===== src/rtl/mmio_peripherals_pkg.sv =====
// Shared constants for the memory-mapped peripheral block: register offsets,
// TCON bit positions and the active-low seven-segment glyph table.
package mmio_peripherals_pkg;

  localparam logic [31:0] OFF_TH      = 32'h0000_0000;
  localparam logic [31:0] OFF_TL      = 32'h0000_0004;
  localparam logic [31:0] OFF_TCON    = 32'h0000_0008;
  localparam logic [31:0] OFF_LED     = 32'h0000_000C;
  localparam logic [31:0] OFF_DIGITS  = 32'h0000_0010;
  localparam logic [31:0] OFF_SYSTICK = 32'h0000_0014;

  localparam int TCON_EN  = 0;
  localparam int TCON_IE  = 1;
  localparam int TCON_IRQ = 2;

  // Segment a is bit 0, g is bit 6; a cleared bit lights the segment.
  localparam logic [6:0] GLYPHS [16] = '{
    7'b1000000, 7'b1111001, 7'b0100100, 7'b0110000,
    7'b0011001, 7'b0010010, 7'b0000010, 7'b1111000,
    7'b0000000, 7'b0010000, 7'b0001000, 7'b0000011,
    7'b1000110, 7'b0100001, 7'b0000110, 7'b0001110
  };

endpackage


===== src/rtl/mmio_peripherals_if.sv =====
// MEM-stage bus as seen by the peripheral block: strobes, address and store
// data from the core, combinational read data and hit flag back to it.
interface mmio_peripherals_if;

  logic        MemRead;
  logic        MemWrite;
  logic [31:0] MemBus_Address;
  logic [31:0] MemBus_Write_Data;
  logic [31:0] Device_Read_Data;
  logic        Device_Hit;

  modport master (
    output MemRead,
    output MemWrite,
    output MemBus_Address,
    output MemBus_Write_Data,
    input  Device_Read_Data,
    input  Device_Hit
  );

  modport slave (
    input  MemRead,
    input  MemWrite,
    input  MemBus_Address,
    input  MemBus_Write_Data,
    output Device_Read_Data,
    output Device_Hit
  );

endinterface


===== src/rtl/mmio_peripherals_hex_to_seg.sv =====
// Combinational 4-bit hex value to active-low seven-segment pattern.
module hex_to_seg
  import mmio_peripherals_pkg::*;
(
  input  logic [3:0] hex,
  output logic [6:0] seg
);

  assign seg = GLYPHS[hex];

endmodule


===== src/rtl/mmio_peripherals.sv =====
// Timer with auto-reload and interrupt, free-running systick, LED register and
// a four-digit multiplexed seven-segment driver behind one register window.
module mmio_peripherals
  import mmio_peripherals_pkg::*;
#(
  parameter logic [31:0] BASE_ADDR = 32'h4000_0000,
  parameter int          SCAN_DIV  = 100000
) (
  input  logic                clk,
  input  logic                reset,
  mmio_peripherals_if.slave   bus,
  output logic                irq,
  output logic [7:0]          leds,
  output logic [3:0]          an,
  output logic [6:0]          seg
);

  localparam int             CW        = $clog2(SCAN_DIV);
  localparam logic [CW-1:0]  SCAN_LAST = CW'(SCAN_DIV - 1);

  logic [31:0]   th;
  logic [31:0]   tl;
  logic [2:0]    tcon;
  logic [7:0]    led_reg;
  logic [15:0]   digits;
  logic [31:0]   systick;
  logic [CW-1:0] scan_cnt;
  logic [1:0]    digit_idx;

  logic sel_th;
  logic sel_tl;
  logic sel_tcon;
  logic sel_led;
  logic sel_digits;
  logic sel_systick;

  logic wr_th;
  logic wr_tl;
  logic wr_tcon;
  logic wr_led;
  logic wr_digits;

  logic        tl_max;
  logic        irq_set;
  logic [31:0] rdata;
  logic [3:0]  nibble;
  logic [31:0] wdata;

  assign wdata = bus.MemBus_Write_Data;

  // Exact 32-bit match only, so misaligned byte addresses never alias a register.
  assign sel_th      = (bus.MemBus_Address == BASE_ADDR + OFF_TH);
  assign sel_tl      = (bus.MemBus_Address == BASE_ADDR + OFF_TL);
  assign sel_tcon    = (bus.MemBus_Address == BASE_ADDR + OFF_TCON);
  assign sel_led     = (bus.MemBus_Address == BASE_ADDR + OFF_LED);
  assign sel_digits  = (bus.MemBus_Address == BASE_ADDR + OFF_DIGITS);
  assign sel_systick = (bus.MemBus_Address == BASE_ADDR + OFF_SYSTICK);

  assign bus.Device_Hit = sel_th | sel_tl | sel_tcon | sel_led | sel_digits | sel_systick;

  assign wr_th     = bus.MemWrite & sel_th;
  assign wr_tl     = bus.MemWrite & sel_tl;
  assign wr_tcon   = bus.MemWrite & sel_tcon;
  assign wr_led    = bus.MemWrite & sel_led;
  assign wr_digits = bus.MemWrite & sel_digits;

  always_comb begin
    rdata = 32'h0;
    if (sel_th)      rdata = th;
    if (sel_tl)      rdata = tl;
    if (sel_tcon)    rdata = {29'h0, tcon};
    if (sel_led)     rdata = {24'h0, led_reg};
    if (sel_digits)  rdata = {16'h0, digits};
    if (sel_systick) rdata = systick;
  end

  assign bus.Device_Read_Data = bus.MemRead ? rdata : 32'h0;

  // A software write to TL in the overflow cycle cancels that overflow entirely.
  assign tl_max  = (tl == 32'hFFFF_FFFF);
  assign irq_set = tcon[TCON_EN] & tcon[TCON_IE] & tl_max & ~wr_tl;

  always_ff @(posedge clk or negedge reset) begin
    if (!reset) begin
      th <= 32'h0;
      tl <= 32'h0;
    end else begin
      if (wr_th)
        th <= wdata;
      if (wr_tl)
        tl <= wdata;
      else if (tcon[TCON_EN])
        tl <= tl_max ? th : tl + 32'd1;
    end
  end

  // The hardware status set is ORed in after the write so it cannot be lost.
  always_ff @(posedge clk or negedge reset) begin
    if (!reset) begin
      tcon <= 3'b000;
    end else if (wr_tcon) begin
      tcon <= {wdata[TCON_IRQ] | irq_set, wdata[TCON_IE], wdata[TCON_EN]};
    end else if (irq_set) begin
      tcon[TCON_IRQ] <= 1'b1;
    end
  end

  always_ff @(posedge clk or negedge reset) begin
    if (!reset) begin
      led_reg <= 8'h00;
      digits  <= 16'h0000;
      systick <= 32'h0;
    end else begin
      if (wr_led)
        led_reg <= wdata[7:0];
      if (wr_digits)
        digits <= wdata[15:0];
      systick <= systick + 32'd1;
    end
  end

  always_ff @(posedge clk or negedge reset) begin
    if (!reset) begin
      scan_cnt  <= '0;
      digit_idx <= 2'd0;
    end else if (scan_cnt == SCAN_LAST) begin
      scan_cnt  <= '0;
      digit_idx <= digit_idx + 2'd1;
    end else begin
      scan_cnt <= scan_cnt + CW'(1);
    end
  end

  always_comb begin
    nibble = digits[3:0];
    case (digit_idx)
      2'd0: nibble = digits[3:0];
      2'd1: nibble = digits[7:4];
      2'd2: nibble = digits[11:8];
      2'd3: nibble = digits[15:12];
      default: nibble = digits[3:0];
    endcase
  end

  hex_to_seg u_hex_to_seg (
    .hex (nibble),
    .seg (seg)
  );

  assign an   = ~(4'b0001 << digit_idx);
  assign irq  = tcon[TCON_IRQ];
  assign leds = led_reg;

endmodule


===== src/flat_wrapper.sv =====
// flat-port wrapper written by rule: the top's interface ports become plain ports
module mmio_peripherals_flat import mmio_peripherals_pkg::*;
#(
  parameter logic [31:0] BASE_ADDR = 32'h4000_0000,
  parameter int          SCAN_DIV  = 100000
)
  (clk, reset, irq, leds, an, seg, bus_MemRead, bus_MemWrite, bus_MemBus_Address, bus_MemBus_Write_Data, bus_Device_Read_Data, bus_Device_Hit);
  mmio_peripherals_if bus_i ();
  input  logic clk;
  input  logic reset;
  output logic irq;
  output logic [7:0] leds;
  output logic [3:0] an;
  output logic [6:0] seg;
  input wire logic [$bits(bus_i.MemRead)-1:0] bus_MemRead;
  input wire logic [$bits(bus_i.MemWrite)-1:0] bus_MemWrite;
  input wire logic [$bits(bus_i.MemBus_Address)-1:0] bus_MemBus_Address;
  input wire logic [$bits(bus_i.MemBus_Write_Data)-1:0] bus_MemBus_Write_Data;
  output wire logic [$bits(bus_i.Device_Read_Data)-1:0] bus_Device_Read_Data;
  output wire logic [$bits(bus_i.Device_Hit)-1:0] bus_Device_Hit;
  assign bus_i.MemRead = bus_MemRead;
  assign bus_i.MemWrite = bus_MemWrite;
  assign bus_i.MemBus_Address = bus_MemBus_Address;
  assign bus_i.MemBus_Write_Data = bus_MemBus_Write_Data;
  assign bus_Device_Read_Data = bus_i.Device_Read_Data;
  assign bus_Device_Hit = bus_i.Device_Hit;
  mmio_peripherals #(.BASE_ADDR(BASE_ADDR), .SCAN_DIV(SCAN_DIV)) u_core (.clk(clk), .reset(reset), .bus(bus_i), .irq(irq), .leds(leds), .an(an), .seg(seg));
endmodule

===== config.mk =====
export PLATFORM = ihp-sg13g2
export DESIGN_NAME = mmio_peripherals_flat
export DESIGN_NICKNAME = d
export VERILOG_FILES = /design/src/rtl/mmio_peripherals_pkg.sv /design/src/rtl/mmio_peripherals_if.sv /design/src/rtl/mmio_peripherals_hex_to_seg.sv /design/src/rtl/mmio_peripherals.sv /design/src/flat_wrapper.sv
export SDC_FILE = /design/constraint.sdc
export NUM_CORES = 1
export LEC_CHECK = 0
export ABC_AREA = 1
export BUFFER_PORTS_ARGS = -buffer_cell sg13g2_buf_2
export CORE_ASPECT_RATIO = 1.2
export CORE_MARGIN = 20
export CORE_UTILIZATION = 53
export CTS_CLUSTER_DIAMETER = 150
export DETAILED_ROUTE_END_ITERATION = 8
export GPL_ROUTABILITY_DRIVEN = 0
export GPL_TIMING_DRIVEN = 0
export PLACE_DENSITY = 0.78
export SLEW_MARGIN = 20
export SYNTH_ARGS = -nofsm -noshare
export SYNTH_HDL_FRONTEND = slang
export SYNTH_SLANG_ARGS = --single-unit

===== constraint.sdc =====
create_clock -name clk -period 2.53 [get_ports clk]
set_input_delay 0.253 -clock clk [delete_from_list [all_inputs] [get_ports clk]]
set_output_delay 0.253 -clock clk [all_outputs]
set_load 0.005 [all_outputs]

===== ihp-sg13g2_excerpts/config.mk =====
# From ihp-sg13g2/config.mk (excerpt)
# A value set with ?= is a default, which the design's own settings replace.
export DONT_USE_CELLS += \
sg13g2_lgcp_1 \
sg13g2_sighold \
sg13g2_slgcp_1 \
sg13g2_dfrbp_2
export IO_PLACER_V ?= Metal2
export IO_PLACER_H ?= Metal3
export CORE_MARGIN ?= 17.5
export PLACE_DENSITY ?= 0.65
export MIN_ROUTING_LAYER    ?= Metal2
export MAX_ROUTING_LAYER    ?= Metal5

===== ihp-sg13g2_excerpts/tech.lef =====
# From ihp-sg13g2/lef/sg13g2_tech.lef (excerpt)
LAYER Metal2
  TYPE ROUTING ;
  DIRECTION VERTICAL ;
  PITCH 0.48 ;
  WIDTH 0.20 ;
END Metal2
LAYER Metal3
  TYPE ROUTING ;
  DIRECTION HORIZONTAL ;
  PITCH 0.42 ;
  WIDTH 0.20 ;
END Metal3
LAYER Metal4
  TYPE ROUTING ;
  DIRECTION VERTICAL ;
  PITCH 0.48 ;
  WIDTH 0.20 ;
END Metal4
LAYER Metal5
  TYPE ROUTING ;
  DIRECTION HORIZONTAL ;
  PITCH 0.42 ;
  WIDTH 0.20 ;
END Metal5
# From ihp-sg13g2/lef/sg13g2_stdcell.lef (excerpt)
SITE CoreSite
  CLASS CORE ;
  SIZE 0.48 BY 3.78 ;
END CoreSite

===== ihp-sg13g2_excerpts/setRC.tcl =====
# From ihp-sg13g2/setRC.tcl (excerpt)
# kohm/um and pF/um, for estimates until the routed wires are extracted.
set_layer_rc -layer Metal2 -resistance 2.53519E-03 -capacitance 1.69121E-04
set_layer_rc -layer Metal3 -resistance 1.54329E-03 -capacitance 1.82832E-04
set_layer_rc -layer Metal4 -resistance 6.31424E-04 -capacitance 1.66454E-04
set_layer_rc -layer Metal5 -resistance 6.84051E-04 -capacitance 8.57431E-05
set_wire_rc -signal -resistance 2.07259E-03 -capacitance 1.73072E-04
set_wire_rc -clock -resistance 2.48603E-03 -capacitance 1.44812E-04

===== ihp-sg13g2_excerpts/cells.lib =====
/* Excerpt of the cell library that the flow read, with its values unchanged. Cells: for some kinds
   of gate, the type with the most total area after synthesis of the first run. It also covers part
   of the worst setup path after layout of the first run. Delay tables are given for some arcs of
   that path, cut to the rows and columns near its slews and loads. Other cells, attributes and
   tables are omitted. */
/* ihp-sg13g2/lib/sg13g2_stdcell_typ_1p20V_25C.lib */
library (sg13g2_stdcell_typ_1p20V_25C) {
  delay_model : table_lookup;
  capacitive_load_unit (1,pf);
  leakage_power_unit : "1pW";
  time_unit : "1ns";
  voltage_unit : "1V";
  nom_temperature : 25;
  nom_voltage : 1.2;
  operating_conditions (sg13g2_stdcell_typ_1p20V_25C) {
    process : 1;
    temperature : 25;
    voltage : 1.2;
  }
  lu_table_template (TIMING_DELAY_7x7ds1) {
    variable_1 : input_net_transition;
    variable_2 : total_output_net_capacitance;
  }
  cell (sg13g2_a21oi_1) {
    area : 9.072;
    cell_leakage_power : 114.477;
    pin (Y) {
      direction : "output";
      function : "!((A1*A2)+B1)";
      max_capacitance : 0.3;
    }
    pin (A1) {
      direction : "input";
      capacitance : 0.00301392;
      rise_capacitance : 0.00298592;
      fall_capacitance : 0.00304192;
    }
    pin (A2) {
      direction : "input";
      capacitance : 0.00304949;
      rise_capacitance : 0.00309582;
      fall_capacitance : 0.00300316;
    }
    pin (B1) {
      direction : "input";
      capacitance : 0.00287829;
      rise_capacitance : 0.0029488;
      fall_capacitance : 0.00280779;
    }
  }
  cell (sg13g2_buf_16) {
    area : 45.36;
    pin (X) {
      direction : "output";
      function : "A";
      max_capacitance : 4.8;
      timing () {
        related_pin : "A";
        timing_sense : positive_unate;
        timing_type : combinational;
        cell_rise (TIMING_DELAY_7x7ds1) {
          index_1 ("0.0186, 0.0966, 0.174");
          index_2 ("0.001, 0.3744, 0.624");
          values ( \
            "0.0559696, 0.129942, 0.174003", \
            "0.09361, 0.168776, 0.212744", \
            "0.118026, 0.195208, 0.238981" \
          );
        }
      }
    }
    pin (A) {
      direction : "input";
      capacitance : 0.0170499;
      rise_capacitance : 0.0173358;
      fall_capacitance : 0.016764;
    }
  }
  cell (sg13g2_dfrbpq_1) {
    area : 48.9888;
    cell_leakage_power : 510.516;
    pin (Q) {
      direction : "output";
      function : "IQ";
      max_capacitance : 0.3;
    }
    pin (CLK) {
      direction : "input";
      capacitance : 0.00276968;
      rise_capacitance : 0.00296935;
      fall_capacitance : 0.00253673;
    }
    pin (D) {
      direction : "input";
      capacitance : 0.00141962;
      rise_capacitance : 0.00140953;
      fall_capacitance : 0.00142972;
    }
    pin (RESET_B) {
      direction : "input";
      capacitance : 0.00508666;
      rise_capacitance : 0.00509659;
      fall_capacitance : 0.00507838;
    }
    ff (IQ,IQN) {
      clear : "RESET_B'";
      clocked_on : "CLK";
      next_state : "D";
    }
  }
  cell (sg13g2_dfrbpq_2) {
    area : 50.8032;
    pin (Q) {
      direction : "output";
      function : "IQ";
      max_capacitance : 0.6;
      timing () {
        related_pin : "CLK";
        timing_sense : non_unate;
        timing_type : rising_edge;
        cell_rise (TIMING_DELAY_7x7ds1) {
          index_1 ("0.0186, 0.0966, 0.174");
          index_2 ("0.001, 0.0468");
          values ( \
            "0.167479, 0.239245", \
            "0.205028, 0.276785", \
            "0.230715, 0.302456" \
          );
        }
      }
    }
    pin (CLK) {
      direction : "input";
      capacitance : 0.00277906;
      rise_capacitance : 0.00297907;
      fall_capacitance : 0.00254571;
    }
    pin (D) {
      direction : "input";
      capacitance : 0.00142328;
      rise_capacitance : 0.00141333;
      fall_capacitance : 0.00143324;
    }
    pin (RESET_B) {
      direction : "input";
      capacitance : 0.00513072;
      rise_capacitance : 0.00514108;
      fall_capacitance : 0.00512209;
    }
    ff (IQ,IQN) {
      clear : "RESET_B'";
      clocked_on : "CLK";
      next_state : "D";
    }
  }
  cell (sg13g2_nand2_1) {
    area : 7.2576;
    cell_leakage_power : 81.2456;
    pin (Y) {
      direction : "output";
      function : "!(A*B)";
      max_capacitance : 0.3;
    }
    pin (A) {
      direction : "input";
      capacitance : 0.00288593;
      rise_capacitance : 0.00292764;
      fall_capacitance : 0.00284422;
    }
    pin (B) {
      direction : "input";
      capacitance : 0.00297812;
      rise_capacitance : 0.00309603;
      fall_capacitance : 0.0028602;
    }
  }
  cell (sg13g2_nand2_2) {
    area : 10.8864;
    pin (Y) {
      direction : "output";
      function : "!(A*B)";
      max_capacitance : 0.6;
      timing () {
        related_pin : "B";
        timing_sense : negative_unate;
        timing_type : combinational;
        cell_rise (TIMING_DELAY_7x7ds1) {
          index_1 ("0.0966, 0.174");
          index_2 ("0.001, 0.0468");
          values ( \
            "0.0487727, 0.133504", \
            "0.0611994, 0.168046" \
          );
        }
        cell_fall (TIMING_DELAY_7x7ds1) {
          index_1 ("0.0186, 0.0966, 0.174");
          index_2 ("0.001, 0.0468");
          values ( \
            "0.0335398, 0.133185", \
            "0.0573555, 0.170153", \
            "0.0707263, 0.201703" \
          );
        }
      }
    }
    pin (A) {
      direction : "input";
      capacitance : 0.00559162;
      rise_capacitance : 0.00568422;
      fall_capacitance : 0.00549903;
    }
    pin (B) {
      direction : "input";
      capacitance : 0.00571313;
      rise_capacitance : 0.00595231;
      fall_capacitance : 0.00547395;
    }
  }
  cell (sg13g2_nand4_1) {
    area : 10.8864;
    pin (Y) {
      direction : "output";
      function : "!(A*B*C*D)";
      max_capacitance : 0.3;
      timing () {
        related_pin : "A";
        timing_sense : negative_unate;
        timing_type : combinational;
        cell_fall (TIMING_DELAY_7x7ds1) {
          index_1 ("0.0186, 0.0966, 0.174");
          index_2 ("0.001, 0.0234");
          values ( \
            "0.0571422, 0.23621", \
            "0.0832838, 0.269501", \
            "0.101703, 0.302745" \
          );
        }
      }
    }
    pin (A) {
      direction : "input";
      capacitance : 0.00287103;
      rise_capacitance : 0.00290247;
      fall_capacitance : 0.00283958;
    }
    pin (B) {
      direction : "input";
      capacitance : 0.00301034;
      rise_capacitance : 0.00310698;
      fall_capacitance : 0.00291369;
    }
    pin (C) {
      direction : "input";
      capacitance : 0.00302907;
      rise_capacitance : 0.00313842;
      fall_capacitance : 0.00291972;
    }
    pin (D) {
      direction : "input";
      capacitance : 0.00299934;
      rise_capacitance : 0.00312127;
      fall_capacitance : 0.00287742;
    }
  }
  cell (sg13g2_nor3_2) {
    area : 16.3296;
    pin (Y) {
      direction : "output";
      function : "!(A+B+C)";
      max_capacitance : 0.6;
      timing () {
        related_pin : "A";
        timing_sense : negative_unate;
        timing_type : combinational;
        cell_rise (TIMING_DELAY_7x7ds1) {
          index_1 ("0.0186, 0.0966");
          index_2 ("0.001, 0.0468");
          values ( \
            "0.0698204, 0.274513", \
            "0.0948904, 0.301871" \
          );
        }
      }
    }
    pin (A) {
      direction : "input";
      capacitance : 0.00575969;
      rise_capacitance : 0.00569391;
      fall_capacitance : 0.00582547;
    }
    pin (B) {
      direction : "input";
      capacitance : 0.0057518;
      rise_capacitance : 0.00575015;
      fall_capacitance : 0.00575344;
    }
    pin (C) {
      direction : "input";
      capacitance : 0.00557185;
      rise_capacitance : 0.00574315;
      fall_capacitance : 0.00540054;
    }
  }
}

The excerpt's cells in the synthesized netlist of the first run

Instances and area:

| library cell                  | count | area (µm²) |
|---|---|---|
| dfrbpq_1                      | 142   | 6956.4 |
| nand2_1                       | 206   | 1495.1 |
| a21oi_1                       | 87    | 789.3 |
| nand2_2                       | 40    | 435.5 |
| nand4_1                       | 32    | 348.4 |
| nor3_2                        | 4     | 65.3 |
| types not in the excerpt (29) | 513   | 4708.7 |
| total                         | 1024  | 14798.6 |

Slew, load and delay along the final worst setup path of the first run

Extracted parasitics: loads include the wires, and delays are computed at the effective capacitance, not at the whole load.

Kind: register to register
Clock arrival at the launching flip-flop: 0.3686 ns

Arc by arc:

| library cell | timing arc | edge in and out | wire delay to the input (ns) | slew at the input (ns) | load (pF) | cell delay (ns) | output arrival (ns) |
|---|---|---|---|---|---|---|---|
| dfrbpq_2     | CLK to Q   | rise to rise    | 0.0000                       | 0.0251                 | 0.0123    | 0.1883          | 0.5569 |
| nand2_2      | B to Y     | rise to fall    | 0.0001                       | 0.0387                 | 0.0138    | 0.0683          | 0.6254 |
| nor3_2       | A to Y     | fall to rise    | 0.0002                       | 0.0536                 | 0.0123    | 0.1319          | 0.7574 |
| nand4_1      | A to Y     | rise to fall    | 0.0002                       | 0.1101                 | 0.0110    | 0.1711          | 0.9288 |
| nor3_2       | C to Y     | fall to rise    | 0.0001                       | 0.1589                 | 0.0090    | 0.1204          | 1.0493 |
| nand4_1      | A to Y     | rise to fall    | 0.0001                       | 0.1087                 | 0.0138    | 0.1942          | 1.2436 |
| nor3_2       | C to Y     | fall to rise    | 0.0002                       | 0.1868                 | 0.0101    | 0.1316          | 1.3754 |
| nand4_1      | A to Y     | rise to fall    | 0.0001                       | 0.1183                 | 0.0033    | 0.1076          | 1.4832 |
| buf_2        | A to X     | fall to fall    | 0.0000                       | 0.0887                 | 0.0132    | 0.1103          | 1.5936 |
| nor3_2       | C to Y     | fall to rise    | 0.0002                       | 0.0342                 | 0.0181    | 0.1287          | 1.7225 |
| nand3_1      | A to Y     | rise to fall    | 0.0006                       | 0.1452                 | 0.0140    | 0.1723          | 1.8954 |
| nor2_2       | B to Y     | fall to rise    | 0.0002                       | 0.1500                 | 0.0094    | 0.0941          | 1.9897 |
| nand3_1      | A to Y     | rise to fall    | 0.0001                       | 0.0755                 | 0.0091    | 0.1145          | 2.1043 |
| nor2_2       | B to Y     | fall to rise    | 0.0001                       | 0.1016                 | 0.0341    | 0.1669          | 2.2713 |
| buf_8        | A to X     | rise to rise    | 0.0002                       | 0.1584                 | 0.0255    | 0.1232          | 2.3946 |
| buf_16       | A to X     | rise to rise    | 0.0004                       | 0.0321                 | 0.0489    | 0.0718          | 2.4669 |
| nand4_1      | A to Y     | rise to fall    | 0.0012                       | 0.0261                 | 0.0082    | 0.1174          | 2.5854 |
| nand2_2      | B to Y     | fall to rise    | 0.0001                       | 0.1398                 | 0.0083    | 0.0712          | 2.6567 |
| nand2_2      | A to Y     | rise to fall    | 0.0001                       | 0.0511                 | 0.0064    | 0.0494          | 2.7062 |
| nand2_2      | A to Y     | fall to rise    | 0.0001                       | 0.0398                 | 0.0027    | 0.0281          | 2.7344 |

Data arrival time: 2.7344 ns
Required time: 2.7845 ns
Slack: 0.0501 ns

==> results.sh, run 1 <==
export IMPL_path_max_fanout=8
export IMPL_hold_end="u_core.th[23]"
export IMPL_antenna_cells=0
export IMPL_fp_dieW_um=193
export IMPL_min_from="bus_MemBus_Write_Data[23]"
export IMPL_drv_fanout=1
export IMPL_fin_util_pct=68.8
export IMPL_die_height_um=223
export IMPL_pwr_share_clk_pct=46.5
export IMPL_setup_violations=0
export IMPL_max_slew_margin_pct=66.0
export IMPL_power_per_cell_area_mw_per_mm2=314
export IMPL_placed_cells=1211
export IMPL_wl_um=37300
export IMPL_drv_slew=0
export IMPL_io_buffers=120
export IMPL_via_count=8346
export IMPL_r2r_start="u_core.tl[0]"
export IMPL_track_usage_pct=11.6
export IMPL_htree_levels=5
export IMPL_via_per_inst=6.29
export IMPL_power_frac_seq_pct=51.6
export IMPL_violations="fanout limit"
export IMPL_clk_root_buffer_cell="buf_8"
export IMPL_layout_drive_gt1_share_pct=21.3
export IMPL_worst_r2r_setup_slack_ns=0.05
export IMPL_p_sw_mw=0.898
export IMPL_sw_frac_of_total_pct=15.4
export IMPL_drtIter0Drc=682
export IMPL_cp_required_ns=2.78
export IMPL_holdPathStages=3
export IMPL_drt_wirelength_per_cell_um=28.1
export IMPL_p_comb_share_pct=1.9
export IMPL_synth_seq_cells=142
export IMPL_yosysSeqAreaShare_pct=47.0
export IMPL_area_growth_pct=25.7
export IMPL_fmax_ghz=0.403
export IMPL_period_needed_ns=2.48
export IMPL_finalCritPeriodShare_pct=98.0
export IMPL_rows=47
export IMPL_fin_ws_ns=0.0501
export IMPL_synth_cells=1024
export IMPL_multi_input_area_mm2=0.00670
export IMPL_skew_ns=0.00697
export IMPL_clockBufferDepth=3
export IMPL_grt_pass1_wl_um=55700
export IMPL_grt_ovfl_total=0
export IMPL_path_clk_slew_ns=0.03
export IMPL_dieArea_mm2=0.0429
export IMPL_synth_largest_area_cell="dfrbpq_1"
export IMPL_power_mw=5.84
export IMPL_hpwl_um=28700
export IMPL_outcome="complete, but fails checks"
export IMPL_antenna_left=0
export IMPL_synth_area_mm2=0.0148
export IMPL_synth_cell_types=35
export IMPL_p_leak_nw=657
export IMPL_dp_worst_setup_slack_ns=-0.690
export IMPL_drcViolationCount=0
export IMPL_crit_path_start_kind="flip-flop"
export IMPL_hold_slack_ns=0.0715
export IMPL_cts_sinks=142
export IMPL_taps=0
export IMPL_rsz0062_at_grt="yes"
export IMPL_internal_power_mw=4.94
export IMPL_io_pins=121
export IMPL_arrival_ns=2.73
export IMPL_synth_top_area_share_pct=47.0
export IMPL_rr_worst_depth=19
export IMPL_fill_cells=1301
export IMPL_coreArea_mm2=0.0270
export IMPL_first_pass_iters=5
export IMPL_finalNonFillerCells=1326
export IMPL_cts_tree="done"
export IMPL_avgSynthCellArea_um2=14.5
export IMPL_ff_latch_area_mm2=0.00697
export IMPL_hold_viol=0
export IMPL_ys_warn_count=1
export IMPL_yosys_top_cells_area="dfrbpq_1, nand2_1, a21oi_1"
export IMPL_grt_pass1_vias=7803
export IMPL_grt_antenna_before_repair=0
export IMPL_synthesis_nets=1092
export IMPL_grt_max_degree=17
export IMPL_cp_end_kind="flip-flop"
export IMPL_tightest_slew_ns=0.853
export IMPL_critical_path_class="reg2reg"
export IMPL_hp_class="in2reg"
export IMPL_clk_latency_ns=0.37
export IMPL_fin_nets=1382
export IMPL_cts_buffers=49
export IMPL_regToRegEndpoint="u_core.tl[27]"
export IMPL_initial_core_util_pct=54.7
export IMPL_vdd_drop_max_v=0.00430
export IMPL_drv_cap=0
-- power groups by stage --
stage / clock network, mW / registers, mW / logic [mW]
after floorplan: 0 / 3.04 / 0.0198
after global placement: 0 / 3.05 / 0.0958
after detailed placement: 0 / 3.04 / 0.110
after CTS: 2.72 / 3.01 / 0.111
after global routing: 2.83 / 3.01 / 0.122
final: 2.72 / 3.01 / 0.111
-- worst max path at each step --
| stage | startpoint | endpoint | slack [ns] | depth (start not counted) |
|---|---|---|---|---|
| floorplan | u_core.systick[0] | u_core.systick[31] | 0.08 | 21 |
| global placement | u_core.systick[0] | u_core.systick[31] | -0.47 | 21 |
| detailed placement | u_core.tl[0] | u_core.tl[23] | -0.69 | 18 |
| CTS | u_core.tl[1] | u_core.tl[14] | 0.00002 | 19 |
| global route | u_core.tl[0] | u_core.tl[27] | -0.11 | 19 |
| finish | u_core.tl[0] | u_core.tl[27] | 0.05 | 19 |
-- cells in the final DEF (no fill, tap or decap), types with 12 or more instances in the layout --
| master | instances |
|---|---|
| a221oi_1 | 13 |
| nand2_2 | 48 |
| nand2_1 | 198 |
| nand4_1 | 32 |
| buf_4 | 12 |
| inv_1 | 126 |
| xor2_1 | 17 |
| dfrbpq_1 | 136 |
| nor2b_1 | 12 |
| a21oi_1 | 85 |
| nand3_1 | 23 |
| nor3_1 | 12 |
| o21ai_1 | 85 |
| buf_16 | 18 |
| a22oi_1 | 39 |
| buf_8 | 42 |
| buf_1 | 141 |
| buf_2 | 131 |
| nor2_1 | 57 |
| xnor2_1 | 27 |
-- synth_stat cells --
library cell and n:
or3_1 1, nor3_2 4, dlygate4sd1_1 1, o21ai_1 85, inv_2 1, nor2b_1 17
nor4_1 7, inv_1 114, buf_8 7, nor2_2 4, xnor2_1 27, a21oi_1 87
mux2_1 3, buf_4 8, nor2b_2 1, nand2_2 40, dfrbpq_1 142, nand3_1 23
nand2_1 206, and2_1 6, nor2_1 59, a221oi_1 13, nand3b_1 4, a21o_1 3
nor3_1 15, a22oi_1 39, or4_1 1, dlygate4sd2_1 1, buf_1 39, nor4_2 1
nand4_1 32, xor2_1 17, buf_2 2, nand2b_1 10, and3_1 4
-- registers in the layout, summed over array words and instances, names as in the netlist --
name / cells
u_core.scan_cnt: 17
u_core.systick: 32
u_core.digit_idx: 2
u_core.tcon: 3
u_core.leds: 8
u_core.th: 32
u_core.digits: 16
u_core.tl: 32
-- layer usage --
| layer | track usage [%] | vias up | wire length (µm) |
|---|---|---|---|
| Metal5 | 0 | - | 9 |
| Metal4 | 0.495 | 4 | 2860 |
| Metal3 | 16.8 | 418 | 15600 |
| Metal2 | 30.8 | 3823 | 18800 |
| Metal1 | - | 4101 | - |
-- worst max-delay path, cell delays in order, from the launching register on --
cell and delay [ns]:
dfrbpq_2 0.19, nand2_2 0.07, nor3_2 0.13, nand4_1 0.17, nor3_2 0.12, nand4_1 0.19
nor3_2 0.13, nand4_1 0.11, buf_2 0.11, nor3_2 0.13, nand3_1 0.17, nor2_2 0.09
nand3_1 0.11, nor2_2 0.17, buf_8 0.12, buf_16 0.07, nand4_1 0.12, nand2_2 0.07
nand2_2 0.05, nand2_2 0.03
-- area by class of cell --
cell class	count	share of cell area, %
plain buffers	58	3.32
clock buffers	49	8.09
clock inverters	14	0.410
inverters	115	3.39
multi-input cells	709	36.0
flip-flops and latches	142	37.5
repair buffers	239	11.3
-- stage by stage --
step	instance area [µm²]	TNS [ns]
5_1_grt	18600	-1.92
3_5_place_dp	16400	-25.29
4_1_cts	18300	0
2_1_floorplan	14800	0
6_report	18600	0
3_3_place_gp	15900	-15.15
-- timing repair --
item                                    in CTS  in global routing
setup buffers                               35                 23
pin swaps                                   16                 23
endpoints found under the setup margin      73                 66
hold buffers                                 0                  0
endpoints found under the hold margin        0                  0
gates resized for setup                     28                 27
-- cells by family after synthesis --
kind of cell              Yosys count  synth area share (%)
xor gates and xnor gates           44                  4.32
buffers and inverters             173                  8.37
AOI/OAI and AO/OA                 227                  14.9
and+or+nand+nor                   435                  25.0
DFF                               142                  47.0
muxes                               3                 0.368
No activity file was read; power rests on OpenSTA's default activity.
==> inputs of run 2 (changes only) <==
--- a/config.mk
+++ b/config.mk
@@ -15,6 +15,7 @@
 export GPL_ROUTABILITY_DRIVEN = 0
 export GPL_TIMING_DRIVEN = 0
 export PLACE_DENSITY = 0.78
+export RECOVER_POWER = 25
 export SLEW_MARGIN = 20
 export SYNTH_ARGS = -nofsm -noshare
 export SYNTH_HDL_FRONTEND = slang
==> run 2 against run 1 <==
Largest cell class unchanged. Via count hardly changed. Clock skew hardly changed. The flow still finishes with violations (fanout limit). Non-clock buffer count stayed put.
==> results.sh, run 2 (synthesis gave the netlist of run 1 again) <==
export IMPL_io_buffers=120
export IMPL_cts_tree="done"
export IMPL_taps=0
export IMPL_path_clk_slew_ns=0.03
export IMPL_tightest_slew_ns=0.853
export IMPL_clk_root_buffer_cell="buf_8"
export IMPL_violations="fanout limit"
export IMPL_worst_path_buf_inv=3
export IMPL_cp_top_family="simple AND/OR/NAND/NOR gates"
export IMPL_critical_path_class="reg2reg"
export IMPL_grt_pass1_wl_um=55700
export IMPL_htree_levels=5
export IMPL_rows=47
export IMPL_min_from="bus_MemBus_Write_Data[23]"
export IMPL_r2r_start="u_core.tl[0]"
export IMPL_path_max_fanout=8
export IMPL_layout_drive_gt1_share_pct=21.3
export IMPL_area_growth_pct=25.7
export IMPL_fin_nets=1382
export IMPL_clk_latency_ns=0.37
export IMPL_drtIter0Drc=682
export IMPL_crit_path_start="u_core.tl[0]"
export IMPL_max_slew_margin_pct=66.0
export IMPL_hold_viol=0
export IMPL_fp_dieW_um=193
export IMPL_power_frac_seq_pct=51.6
export IMPL_layout_commonest_cell="nand2_1"
export IMPL_timing_critical_path_slowest_cell_delay_ns=0.19
export IMPL_fin_util_pct=68.8
export IMPL_die_height_um=223
export IMPL_antenna_left=0
export IMPL_path_cells="nand2_2, nor3_2, nand4_1, nor3_2, nand4_1, nor3_2, nand4_1, buf_2, nor3_2, nand3_1, nor2_2, nand3_1, nor2_2, buf_8, buf_16, nand4_1, nand2_2, nand2_2, nand2_2"
export IMPL_drcViolationCount=0
export IMPL_drt_wirelength_per_cell_um=28.1
export IMPL_dp_worst_setup_slack_ns=-0.690
export IMPL_crit_cells=19
export IMPL_finalNonFillerCells=1326
export IMPL_finalCritPeriodShare_pct=98.0
export IMPL_p_sw_mw=0.899
export IMPL_period_needed_ns=2.48
export IMPL_outcome="complete, but fails checks"
export IMPL_skew_ns=0.00697
export IMPL_rr_worst_depth=19
export IMPL_power_per_cell_area_mw_per_mm2=314
export IMPL_final_cell_mix="nand2_1, buf_1, dfrbpq_1"
export IMPL_drv_fanout=1
export IMPL_arrival_ns=2.73
export IMPL_p_comb_share_pct=1.9
export IMPL_multi_input_area_mm2=0.00670
export IMPL_io_pins=121
export IMPL_cp_required_ns=2.78
export IMPL_p_leak_nw=657
export IMPL_crit_path_start_kind="flip-flop"
export IMPL_grt_pass1_vias=7803
export IMPL_initial_core_util_pct=54.7
export IMPL_wl_um=37300
export IMPL_via_per_inst=6.30
export IMPL_top_regs="u_core.systick x32, u_core.th x32, u_core.tl x32"
export IMPL_grt_max_degree=17
export IMPL_hold_buffers=0
export IMPL_fin_ws_ns=0.0501
export IMPL_hp_class="in2reg"
export IMPL_coreArea_mm2=0.0270
export IMPL_pwr_share_clk_pct=46.5
export IMPL_first_pass_iters=5
export IMPL_cp_end_kind="flip-flop"
export IMPL_hpwl_um=28700
export IMPL_cts_buffers=49
export IMPL_fill_cells=1301
export IMPL_setup_violations=0
export IMPL_cts_sinks=142
export IMPL_holdPathStages=3
export IMPL_cp_slowest_cell="dfrbpq_2"
export IMPL_drv_slew=0
export IMPL_internal_power_mw=4.94
export IMPL_dieArea_mm2=0.0429
export IMPL_rsz0062_at_grt="yes"
export IMPL_placed_cells=1211
export IMPL_antenna_cells=0
export IMPL_clockBufferDepth=3
export IMPL_fmax_ghz=0.403
export IMPL_vdd_drop_max_v=0.00430
export IMPL_track_usage_pct=11.6
export IMPL_grt_antenna_before_repair=0
export IMPL_grt_ovfl_total=0
export IMPL_via_count=8349
export IMPL_ff_latch_area_mm2=0.00697
export IMPL_sw_frac_of_total_pct=15.4
export IMPL_drv_cap=0
==> run 2: cell types whose count changed in the layout (fill, tap and decap cells not counted) <==
| cell | delta |
|---|---|
| dfrbpq_1 | +1 |
| dfrbpq_2 | -1 |
==> run 2: worst register-to-register path, delay by kind of cell, from the launching register on <==
family        cells  stage delay [ns]
flops             1             0.19
simple gates     16             1.86
buf+inv           3             0.30
==> run 2: metal layers <==
layer / up-vias / part of all wire (%) / wire length, µm / global-route usage [%]
Metal1: 4102 / - / - / -
Metal2: 3823 / 51 / 18900 / 30.8
Metal3: 420 / 42 / 15600 / 16.8
Metal4: 4 / 7.6 / 2840 / 0.495
Metal5: - / 0.024 / 9 / 0
==> run 2: worst paths after layout <==
kind | endpoint | slack (ns)
max | u_core.tl[27] | 0.05
min | u_core.th[23] | 0.07
max reg2reg | u_core.tl[27] | 0.05
min reg2reg | u_core.systick[0] | 0.26
max in group asynchronous | u_core.systick[23] | 1.50
min in group asynchronous | u_core.tl[9] | 0.46
==> run 2: repair_timing <==
item / 4_1_cts / 5_1_grt
endpoints found under the setup margin: 73 / 66
setup buffers: 35 / 23
pin swaps: 16 / 23
gates resized for setup: 28 / 27
==> run 2: layout make-up <==
type / count / area share (%)
Timing Repair Buffer: 239 / 11.3
Clock buffer: 49 / 8.09
Multi-Input combinational cell: 709 / 36.0
Sequential cell: 142 / 37.5
Clock inverter: 14 / 0.410
Inverter: 115 / 3.40
Buffer: 58 / 3.32
==> run 2: power groups by stage <==
| stage | clock network [mW] | logic (mW) | registers [mW] |
|---|---|---|---|
| 4_1_cts | 2.72 | 0.111 | 3.01 |
| 3_5_place_dp | 0 | 0.110 | 3.04 |
| 2_1_floorplan | 0 | 0.0198 | 3.04 |
| 3_3_place_gp | 0 | 0.0958 | 3.05 |
| 5_1_grt | 2.83 | 0.122 | 3.01 |
| 6_report | 2.72 | 0.111 | 3.01 |
==> run 2: per-stage QoR <==
| stage | power [mW] | instance area [µm²] | setup TNS, ns | hold slack [ns] |
|---|---|---|---|---|
| detailed placement | 3.15 | 16400 | -25.29 | 0.265 |
| global route | 5.97 | 18600 | -1.95 | 0.0524 |
| floorplan | 3.06 | 14800 | 0 | 0.248 |
| finish | 5.84 | 18600 | 0 | 0.0715 |
| global placement | 3.14 | 15900 | -15.15 | 0.258 |
| CTS | 5.84 | 18300 | 0 | 0.0457 |
==> inputs of run 3 (changes only) <==
--- a/config.mk
+++ b/config.mk
@@ -9,12 +9,12 @@
 export BUFFER_PORTS_ARGS = -buffer_cell sg13g2_buf_2
 export CORE_ASPECT_RATIO = 1.2
 export CORE_MARGIN = 20
-export CORE_UTILIZATION = 53
+export CORE_UTILIZATION = 40
 export CTS_CLUSTER_DIAMETER = 150
 export DETAILED_ROUTE_END_ITERATION = 8
 export GPL_ROUTABILITY_DRIVEN = 0
 export GPL_TIMING_DRIVEN = 0
-export PLACE_DENSITY = 0.78
+export PLACE_DENSITY = 0.61
 export RECOVER_POWER = 25
 export SLEW_MARGIN = 20
 export SYNTH_ARGS = -nofsm -noshare
==> constraint.sdc (replaced) <==
create_clock -name clk -period 2.05 [get_ports clk]
set_input_delay 0.205 -clock clk [delete_from_list [all_inputs] [get_ports clk]]
set_output_delay 0.205 -clock clk [all_outputs]
set_load 0.005 [all_outputs]
==> run 3 against run 2 <==
The run ends with fanout limit, setup timing unresolved. Clock skew about the same. Largest power group unchanged. Via count increased by 6.5%. Die area increased by 26%. Global-route usage decreased by 1.1 points. Setup slack got worse by 0.72 ns. Wire length increased by 14%. Total power increased by 24%. Final cell count increased by 9.2%. Fmax decreased by 8.9%. First-iteration DRC count decreased by 2.1%. Flip-flop and latch count unchanged.
==> results.sh, run 3 (synthesis gave the netlist of run 1 again) <==
export IMPL_cts_tree="done"
export IMPL_crit_path_start_kind="flip-flop"
export IMPL_io_pins=121
export IMPL_top_regs="u_core.systick x32, u_core.th x32, u_core.tl x32"
export IMPL_layout_commonest_cell="buf_1"
export IMPL_violations="fanout limit, setup timing"
export IMPL_hp_class="in2reg"
export IMPL_antenna_cells=0
export IMPL_grt_antenna_before_repair=0
export IMPL_hold_buffers=0
export IMPL_rsz0062_at_grt="yes"
export IMPL_cts_buffers=49
export IMPL_drv_cap=0
export IMPL_htree_levels=5
export IMPL_first_pass_iters=5
export IMPL_holdPathStages=3
export IMPL_hold_slack_ns=0.0341
export IMPL_via_per_inst=6.14
export IMPL_hold_end="u_core.th[25]"
export IMPL_power_per_cell_area_mw_per_mm2=357
export IMPL_path_clk_slew_ns=0.03
export IMPL_timing_critical_path_slowest_cell_delay_ns=0.18
export IMPL_die_height_um=251
export IMPL_initial_core_util_pct=40.6
export IMPL_p_sw_mw=1.16
export IMPL_r2r_start="u_core.systick[1]"
export IMPL_path_max_fanout=2
export IMPL_fin_ws_ns=-0.672
export IMPL_io_buffers=120
export IMPL_worst_r2r_setup_slack_ns=-0.67
export IMPL_final_cell_mix="buf_1, nand2_1, buf_2"
export IMPL_cp_slowest_cell="dfrbpq_2"
export IMPL_critical_path_class="reg2reg"
export IMPL_fp_dieW_um=216
export IMPL_clk_latency_ns=0.37
export IMPL_drcViolationCount=0
export IMPL_antenna_left=0
export IMPL_skew_ns=0.00738
export IMPL_cp_top_family="buffers and inverters"
export IMPL_rr_worst_depth=34
export IMPL_rows=55
export IMPL_drt_wirelength_per_cell_um=29.3
export IMPL_min_from="bus_MemBus_Write_Data[25]"
export IMPL_via_count=8890
export IMPL_internal_power_mw=6.11
export IMPL_p_leak_nw=1150
export IMPL_drv_fanout=1
export IMPL_finalCritPeriodShare_pct=133
export IMPL_pwr_share_clk_pct=46.8
export IMPL_arrival_ns=2.96
export IMPL_area_growth_pct=37.7
export IMPL_taps=0
export IMPL_drv_slew=0
export IMPL_drtIter0Drc=668
export IMPL_hpwl_um=30500
export IMPL_path_common_cell="buf_1"
export IMPL_cp_end_kind="flip-flop"
export IMPL_worst_path_buf_inv=32
export IMPL_grt_pass1_wl_um=63100
export IMPL_sw_frac_of_total_pct=16.0
export IMPL_power_mw=7.27
export IMPL_clk_root_buffer_cell="buf_8"
export IMPL_max_slew_margin_pct=58.6
export IMPL_track_usage_pct=10.5
export IMPL_cts_sinks=142
export IMPL_outcome="complete, but fails checks"
export IMPL_grt_pass1_vias=8802
export IMPL_grt_ovfl_total=0
export IMPL_p_comb_share_pct=2.1
export IMPL_regToRegEndpoint="u_core.systick[2]"
export IMPL_clockBufferDepth=3
export IMPL_dieArea_mm2=0.0541
export IMPL_fin_nets=1503
export IMPL_fmax_ghz=0.367
export IMPL_setup_violations=44
export IMPL_tightest_slew_ns=1.04
export IMPL_layout_drive_gt1_share_pct=26.5
export IMPL_wl_um=42400
export IMPL_coreArea_mm2=0.0364
export IMPL_cp_required_ns=2.29
export IMPL_power_frac_seq_pct=51.1
export IMPL_grt_max_degree=17
export IMPL_fill_cells=2026
export IMPL_period_needed_ns=2.72
export IMPL_hold_viol=0
export IMPL_vdd_drop_max_v=0.0102
run 3: per-layer routing:
metal / wire length (µm) / GRT usage, % / vias to the layer above
Metal1: - / - / 4353
Metal2: 21200 / 26.4 / 4114
Metal3: 17900 / 15.7 / 423
Metal4: 3290 / 0.859 / 0
Metal5: 0 / 0 / -
run 3: power groups by stage:
stage | Combinational [mW] | Sequential (mW) | Clock (mW)
2_1_floorplan | 0.0244 | 3.75 | 0
3_3_place_gp | 0.123 | 3.76 | 0
3_5_place_dp | 0.139 | 3.75 | 0
4_1_cts | 0.142 | 3.72 | 3.40
5_1_grt | 0.162 | 3.71 | 3.55
6_report | 0.150 | 3.72 | 3.40
run 3: how the worst max path moves through the flow:
stage,startpoint,cells after the start,to,slack (ns)
6_report,u_core.systick[1],34,u_core.systick[2],-0.67
3_5_place_dp,u_core.tl[2],18,u_core.tl[27],-1.17
5_1_grt,u_core.systick[1],34,u_core.systick[2],-0.74
2_1_floorplan,u_core.tl[0],17,u_core.tl[5],-0.32
4_1_cts,u_core.tl[1],20,u_core.tl[31],-0.44
3_3_place_gp,u_core.tl[2],17,u_core.tl[1],-0.93
run 3: repair_timing:
item,CTS,global route
setup buffers,192,85
cloned,0,0
pin swaps,32,44
setup endpoints to repair,78,89
resized for setup,105,91
run 3: cell type report:
| cell class | instances | area (µm²) | share of cell area [%] |
|---|---|---|---|
| timing repair buffer | 367 | 3530 | 17.3 |
| inverter | 115 | 655 | 3.21 |
| clock buffer | 50 | 1510 | 7.42 |
| multi-input combinational | 709 | 6960 | 34.2 |
| buffer | 51 | 673 | 3.30 |
| sequential | 142 | 6970 | 34.2 |
| clock inverter | 14 | 76.2 | 0.374 |
run 3: stage by stage:
stage	setup TNS, ns	instances	utilization [%]	cell area (µm²)	worst slack (ns)
global route	-25.62	1448	55.9	20400	-0.742
global placement	-78.23	1144	43.8	16000	-0.935
CTS	-14.78	1446	54.4	19800	-0.441
floorplan	-8.43	1024	-	14900	-0.322
finish	-17.94	1448	55.9	20400	-0.672
detailed placement	-65.09	1210	45.1	16400	-1.17
run 3: worst min-delay path, cell delays in order:
cell and delay [ns]:
buf_2 0.06, inv_1 0.04, o21ai_1 0.06
